### src/rtl/matrix_capture_if.sv
// Scanned-matrix stream and captured-frame outputs for matrix_capture.
// The master drives the scan stream; the slave (the capture block) returns the frame.
interface matrix_capture_if #(
    parameter int gs = 8
);
    localparam int RW = $clog2(gs);

    logic              en_i;
    logic [gs-1:0]     col_val_i;
    logic [gs-1:0]     row_val_i;
    logic              d_disp_i;
    logic [gs*gs-1:0]  matrix_o;
    logic              frame_valid_o;
    logic              err_o;
    logic [RW-1:0]     row_idx_o;
    logic [7:0]        frame_cnt_o;

    modport master (
        output en_i, col_val_i, row_val_i, d_disp_i,
        input  matrix_o, frame_valid_o, err_o, row_idx_o, frame_cnt_o
    );

    modport slave (
        input  en_i, col_val_i, row_val_i, d_disp_i,
        output matrix_o, frame_valid_o, err_o, row_idx_o, frame_cnt_o
    );
endinterface

### src/rtl/matrix_capture.sv
// Rebuilds a gs x gs frame from a row-scanned stream into a shadow buffer and
// publishes it to matrix_o only once all rows have arrived in strict order.
module matrix_capture #(
    parameter int gs = 8
) (
    input logic             clk_i,
    input logic             rst_n_i,
    matrix_capture_if.slave bus
);
    localparam int RW = $clog2(gs);
    localparam logic [RW-1:0] LAST_IDX  = RW'(gs - 1);
    localparam logic [gs-1:0] FIRST_ROW = {{(gs-1){1'b0}}, 1'b1};
    localparam logic [gs-1:0] LAST_ROW  = {1'b1, {(gs-1){1'b0}}};

    typedef enum logic [1:0] {IDLE, CAPTURE, ERROR} state_t;

    state_t           state_q, state_d;
    logic [gs*gs-1:0] shadow_q, shadow_d;
    logic [gs*gs-1:0] matrix_q, matrix_d;
    logic             frame_valid_q, frame_valid_d;
    logic [RW-1:0]    row_idx_q, row_idx_d;
    logic [7:0]       frame_cnt_q, frame_cnt_d;
    logic [gs-1:0]    expected_strobe;

    assign expected_strobe = FIRST_ROW << row_idx_q;

    always_ff @(posedge clk_i or negedge rst_n_i) begin
        if (!rst_n_i) begin
            state_q       <= IDLE;
            shadow_q      <= '0;
            matrix_q      <= '0;
            frame_valid_q <= 1'b0;
            row_idx_q     <= '0;
            frame_cnt_q   <= '0;
        end else begin
            state_q       <= state_d;
            shadow_q      <= shadow_d;
            matrix_q      <= matrix_d;
            frame_valid_q <= frame_valid_d;
            row_idx_q     <= row_idx_d;
            frame_cnt_q   <= frame_cnt_d;
        end
    end

    // Dropping en_i wins over everything; stale shadow rows are harmless because
    // a commit is only reachable after every row has been rewritten in order.
    always_comb begin
        state_d       = state_q;
        shadow_d      = shadow_q;
        matrix_d      = matrix_q;
        frame_valid_d = 1'b0;
        row_idx_d     = row_idx_q;
        frame_cnt_d   = frame_cnt_q;

        if (!bus.en_i) begin
            state_d   = IDLE;
            row_idx_d = '0;
        end else begin
            unique case (state_q)
                IDLE: begin
                    if (bus.row_val_i == FIRST_ROW) begin
                        shadow_d[gs-1:0] = bus.col_val_i;
                        row_idx_d        = RW'(1);
                        state_d          = CAPTURE;
                    end
                end
                CAPTURE: begin
                    if (bus.row_val_i != '0) begin
                        if (bus.row_val_i == expected_strobe && row_idx_q != LAST_IDX
                            && !bus.d_disp_i) begin
                            shadow_d[gs*row_idx_q +: gs] = bus.col_val_i;
                            row_idx_d = row_idx_q + RW'(1);
                        end else if (bus.row_val_i == LAST_ROW && row_idx_q == LAST_IDX
                                     && bus.d_disp_i) begin
                            matrix_d                    = shadow_q;
                            matrix_d[gs*(gs-1) +: gs]   = bus.col_val_i;
                            frame_valid_d               = 1'b1;
                            frame_cnt_d                 = frame_cnt_q + 8'd1;
                            row_idx_d                   = '0;
                            state_d                     = IDLE;
                        end else begin
                            state_d = ERROR;
                        end
                    end
                end
                ERROR: state_d = ERROR;
                default: state_d = IDLE;
            endcase
        end
    end

    assign bus.matrix_o      = matrix_q;
    assign bus.frame_valid_o = frame_valid_q;
    assign bus.err_o         = (state_q == ERROR);
    assign bus.row_idx_o     = row_idx_q;
    assign bus.frame_cnt_o   = frame_cnt_q;
endmodule

### src/flat_wrapper.sv
// flat-port wrapper written by rule: the top's interface ports become plain ports
module matrix_capture_flat 
#(
    parameter int gs = 8
)
  (clk_i, rst_n_i, bus_en_i, bus_col_val_i, bus_row_val_i, bus_d_disp_i, bus_matrix_o, bus_frame_valid_o, bus_err_o, bus_row_idx_o, bus_frame_cnt_o);
  matrix_capture_if #(.gs(gs)) bus_i ();
  input logic clk_i;
  input logic rst_n_i;
  input wire logic [$bits(bus_i.en_i)-1:0] bus_en_i;
  input wire logic [$bits(bus_i.col_val_i)-1:0] bus_col_val_i;
  input wire logic [$bits(bus_i.row_val_i)-1:0] bus_row_val_i;
  input wire logic [$bits(bus_i.d_disp_i)-1:0] bus_d_disp_i;
  output wire logic [$bits(bus_i.matrix_o)-1:0] bus_matrix_o;
  output wire logic [$bits(bus_i.frame_valid_o)-1:0] bus_frame_valid_o;
  output wire logic [$bits(bus_i.err_o)-1:0] bus_err_o;
  output wire logic [$bits(bus_i.row_idx_o)-1:0] bus_row_idx_o;
  output wire logic [$bits(bus_i.frame_cnt_o)-1:0] bus_frame_cnt_o;
  assign bus_i.en_i = bus_en_i;
  assign bus_i.col_val_i = bus_col_val_i;
  assign bus_i.row_val_i = bus_row_val_i;
  assign bus_i.d_disp_i = bus_d_disp_i;
  assign bus_matrix_o = bus_i.matrix_o;
  assign bus_frame_valid_o = bus_i.frame_valid_o;
  assign bus_err_o = bus_i.err_o;
  assign bus_row_idx_o = bus_i.row_idx_o;
  assign bus_frame_cnt_o = bus_i.frame_cnt_o;
  matrix_capture #(.gs(gs)) u_core (.clk_i(clk_i), .rst_n_i(rst_n_i), .bus(bus_i));
endmodule
### config.mk
export PLATFORM = ihp-sg13g2
export DESIGN_NAME = matrix_capture_flat
export DESIGN_NICKNAME = d
export VERILOG_FILES = /design/src/rtl/matrix_capture_if.sv /design/src/rtl/matrix_capture.sv /design/src/flat_wrapper.sv
export SDC_FILE = /design/constraint.sdc
export NUM_CORES = 1
export LEC_CHECK = 0
export ABC_AREA = 1
export BUFFER_PORTS_ARGS = -buffer_cell sg13g2_buf_2
export CAP_MARGIN = 20
export CORE_UTILIZATION = 56
export DETAILED_ROUTE_END_ITERATION = 10
export MAX_ROUTING_LAYER = Metal4
export PLACE_DENSITY = 0.81
export SLEW_MARGIN = 0
export SYNTH_ARGS = -nofsm -noshare
export SYNTH_HDL_FRONTEND = slang
export SYNTH_SLANG_ARGS = --single-unit
### constraint.sdc
create_clock -name clk_i -period 1.82 [get_ports clk_i]
set_input_delay 0.091 -clock clk_i [delete_from_list [all_inputs] [get_ports clk_i]]
set_output_delay 0.091 -clock clk_i [all_outputs]
set_load 0.02 [all_outputs]
Word-level counts from Yosys, hierarchy flattened
Index checks and enable logic that the tools add are counted.
{"block": "totals", "register_bits": 142, "input_bits": 20, "elab_cells": 64}
{"block": "classes", "add_sub_neg": 3, "n_eq_ne": 15, "n_shift": 3, "muxes": 22, "bitwise_logic": 1, "reduce_logical": 13}
{"cell": "64-bit bitwise mux", "count": 1}
{"cell": "8-bit by 34-bit variable shift with 64-bit output, first input constant", "count": 1}
{"cell": "8-bit by 34-bit indexed part select with 64-bit output", "count": 1}
{"cell": "6-bit negator with 34-bit output", "count": 1}
{"cell": "8-bit two-way mux", "count": 3}
{"cell": "8-bit one-hot mux with 2 select lines", "count": 1}
{"cell": "3-bit two-way mux", "count": 5}
{"cell": "2-bit two-way mux", "count": 5}
{"cell": "5-bit AND reduction", "count": 2}
{"cell": "8-bit by 1-bit adder with 8-bit output, second input constant", "count": 1}
{"cell": "8-bit by 1-bit == test with 1-bit output, second input constant", "count": 1}
{"cell": "8-bit == test", "count": 1}
{"cell": "8-bit == test, second input constant", "count": 1}
{"cell": "4-bit AND reduction", "count": 2}
{"cell": "8-bit nonzero test", "count": 1}
{"cell": "1-bit by 3-bit left shift with 8-bit output, first input constant", "count": 1}
{"cell": "2-bit by 1-bit inequality test with 1-bit output, second input constant", "count": 3}
{"cell": "3-bit by 2-bit inequality test with 1-bit output, second input constant", "count": 2}
{"cell": "3-bit inequality test, second input constant", "count": 2}
{"cell": "2-bit one-hot mux with 3 select lines", "count": 1}
{"cell": "3-bit one-hot mux with 2 select lines", "count": 1}
{"cell": "1-bit two-way mux", "count": 5}
{"cell": "1-bit logical AND", "count": 4}
{"cell": "4-bit by 2-bit inequality test with 1-bit output, second input constant", "count": 1}
{"cell": "10 further kinds", "count": 10}

Depth between registers and ports, before layout
{"block": "logic_depth", "depth_word": 8, "depth_mapped": 13}

Worst setup path before layout
OpenSTA, ideal clock, no wires.
{"block": "synth_path", "path_kind": "flip-flop to flip-flop", "from": "register u_core.row_idx_q[0], in the netlist u_core.bus.row_idx_o[0]", "to": "register u_core.shadow_q[16]", "arrival_ns": 1.317, "path_slack_ns": 0.376, "stages_incl_launch_ff": 13, "path_buffers": 2, "path_cell_list": "dfrbpq_1 buf_16 nand2_2 nor2_2 nor2_1 nor2_2 nand2_2 nor2_2 nand3_1 inv_4 nand2_2 buf_8 o21ai_1"}
{"block": "synth_between", "elab_chain_cells": 5}
{"element": "from (decl)", "line_no": "matrix_capture.sv:21", "text": "logic [RW-1:0] row_idx_q, row_idx_d;"}
{"element": "from (signal assigned)", "line_no": "matrix_capture.sv:40", "text": "row_idx_q <= row_idx_d;"}
{"element": "branches (longest 5 deep; another with 6-bit negator with 34-bit output)"}
{"element": "to (signal assigned)", "line_no": "matrix_capture.sv:37", "text": "shadow_q <= shadow_d;"}
{"element": "to (decl)", "line_no": "matrix_capture.sv:18", "text": "logic [gs*gs-1:0] shadow_q, shadow_d;"}
Several ways; the timed one is not identified.
A chain may end at the register's enable or synchronous reset.

Final worst setup path
{"block": "layout_path", "from": "register u_core.row_idx_q[2], in the netlist u_core.bus.row_idx_o[2]", "to": "register u_core.shadow_q[18]"}
The elaborated chain is that of the path after synthesis.

==> flow_summary.yaml <==
synth:
  ys_seq_elements: 134
  synth_top_area_share_pct: 63.7
  yosys-top-cells-count: "dfrbpq_1 (134), nand2_1 (103), o21ai_1 (57)"
  yosysMostFrequentCell: "dfrbpq_1"
  synth_fp_nets: 514
  ys_types: 24
  yosys.area.top_type: "dfrbpq_1"
  synth_area_leaders: "dfrbpq_1 (64%), mux2_1 (9.9%), nand2_1 (7.3%)"
  synth.cell_area_sq_mm: 0.0103
  netlist_instances: 494
  yosysSeqAreaShare_pct: 63.7
  synth_flop_cell: "dfrbpq_1"
  postSynthAreaPerCell_sq_um: 20.9
  yosys_warnings: 1
drt:
  via_per_inst: 6.21
  drtIter0Drc: 246
  metal4_length_um: 854
  vias: 4366
  detail_route.wl_per_cell_um: 28.6
  dr.pass1.iters: 5
  route.metal3.wl_mm: 8.41
  drt-metal2-wl_mm: 10.8
  wl_mm: 20.1
  drc_errors: 0
  antenna_left: 0
floorplan:
  taps: 0
  ios: 97
  fp-row-count: 35
  die-area_sq_mm: 0.0291
  die_w_um: 171
  die_y_um: 171
  core_area_sq_mm: 0.0179
  initial_utilization_pct: 57.5
cells_and_area:
  antenna_cells: 0
  area_growth_pct: 20.9
  drive_gt1_share_pct: 24.6
  postLayoutCellArea_sq_mm: 0.0125
  layout.nets: 719
setup_path:
  startpoint_type: "register"
  crit_required_ns: 2.11
  worstPathArrival_ns: 2.00
  crit_fanout: 7
  crit_type: "reg -> reg"
  endpoint_kind: "register"
timing:
  period_minus_slack_ns: 1.71
  drv_fanout: 1
  tightestPinTransition_ns: 0.268
  max_slew_margin_pct: 89.3
  rsz0062_at_grt: "no"
  maxSlewViolCount: 0
  fmax_mhz: 586
  final-setup-viol-count: 0
  timing.final.crit_share_pct: 93.7
  hold_viol: 0
  fin_tns_setup_ns: 0
  skew_ns: 0.0142
clocking:
  cts_buffers: 49
  cts_root_buf: "buf_4"
  cts_buffer_depth: 3
  clk_latency_ns: 0.43
  cts_resized: 0
  cts_tree: "built"
  htreeDepth: 5
  cts.clk_slew.worst_paths_ns: 0.04
  clkSinkCount: 134
grt:
  grt_pass1_wl_mm: 30.6
  first_global_vias: 4494
  grt_max_degree: 17
  antenna_found_initial: 0
  grt.overflow.total: 0
  groute.usage.overall_pct: 13.0
place:
  gp_congestion: 0.637
  io_buffers: 96
  hpwl_mm: 14.3
  placed_cell_area_sq_mm: 0.0113
power:
  ir_drop_mv: 2.73
  leakagePower_nw: 435
  power_mw: 6.29
  p_per_area_mw_per_mm2: 505
run_status:
  violations: "max-fanout violations"
  status: "finished, violations left"
job:
  max_cap_violations: 0
worst_hold_path:
  worstHoldPathType: "in -> reg"
-- state kept, by name (all words and copies together), names as in the netlist --
signal,flops
u_core.bus.matrix_o,64
u_core.bus.row_idx_o,3
u_core.bus.frame_cnt_o,8
u_core.state_q,2
u_core.shadow_q,56
u_core.bus.frame_valid_o,1
-- cell families after synthesis --
group,count (synthesis),synth area share (%)
AO/OA/AOI/OAI,62,5.46
XOR/XNOR,11,1.55
buffers and inverters,48,4.84
flip-flops,134,63.7
multiplexers,56,9.86
AND/OR/NAND/NOR,183,14.6
-- stage by stage --
| stage | utilization (%) | worst slack [ns] | hold slack (ns) | std cells |
|---|---|---|---|---|
| floorplan | - | 0.376 | 0.188 | 494 |
| global placement | 63.0 | 0.283 | 0.270 | 630 |
| detailed placement | 63.0 | 0.176 | 0.275 | 630 |
| CTS | 69.5 | 0.154 | 0.0244 | 702 |
| global route | 69.6 | 0.0301 | 0.0465 | 703 |
| finish | 69.6 | 0.115 | 0.0465 | 703 |
-- power by group --
part	switching [mW]	total [mW]	internal (mW)
logic	0.105	0.158	0.0527
registers	0.00570	3.99	3.99
clock network	0.828	2.14	1.31
total	0.939	6.29	5.35
-- path summary, 6_finish.rpt --
check                                       endpoint                      start  depth (start not counted)  slack [ns]
min in group asynchronous        u_core.shadow_q[38]                    rst_n_i                          2        0.29
max in group asynchronous    u_core.bus.matrix_o[21]                    rst_n_i                          5        0.92
setup reg to reg                 u_core.shadow_q[18]    u_core.bus.row_idx_o[2]                         14        0.11
hold reg to reg            u_core.bus.frame_cnt_o[7]  u_core.bus.frame_cnt_o[7]                          1        0.28
setup / recovery                 u_core.shadow_q[18]    u_core.bus.row_idx_o[2]                         14        0.11
hold / removal             u_core.bus.frame_cnt_o[6]           bus_row_val_i[7]                          6        0.05
-- final cells by class --
class	instances	area, sq um
clock buffer	49	856
clock inverter	6	32.7
fill	766	5450
inverter	31	183
multi-input combinational	312	3240
sequential	134	6560
timing repair buffer	171	1580
-- metal layers --
layer	up-vias	global-route usage, %	part of all wire, %
Metal1	2171	-	-
Metal2	2035	24.2	54
Metal3	160	14.3	42
Metal4	0	0.0156	4.2
Metal5	-	-	0
-- critical path, stage by stage (launching register included) --
cell	delay (ns)
dfrbpq_1	0.25
buf_2	0.14
inv_1	0.08
nand2_1	0.10
nor2b_1	0.06
nor2_1	0.08
nand2_1	0.10
nor2_2	0.10
nand3_1	0.11
buf_4	0.10
inv_4	0.05
nand2_2	0.12
buf_1	0.17
nand2_1	0.07
o21ai_1	0.05
-- cells in the final DEF (no fill, tap or decap) --
cell type	n
dfrbpq_1	134
nand2_1	103
buf_2	100
o21ai_1	57
mux2_1	56
buf_1	53
buf_4	34
inv_1	33
nand3_1	26
dlygate4sd3_1	17
buf_8	16
nor2_1	12
nand2_2	12
nor3_1	8
xnor2_1	8
nor2b_1	7
nor2_2	6
a21oi_1	5
nand4_1	5
xor2_1	3
inv_2	2
inv_4	2
nand2b_1	2
nor3_2	1
and2_1	1
-- timing repair --
item | in CTS | in global routing
hold endpoints to repair | 16 | 0
setup buffers | 0 | 1
setup endpoints to repair | 0 | 6
hold buffers | 17 | 0
Note: power is estimated with default switching activity, not from simulation.
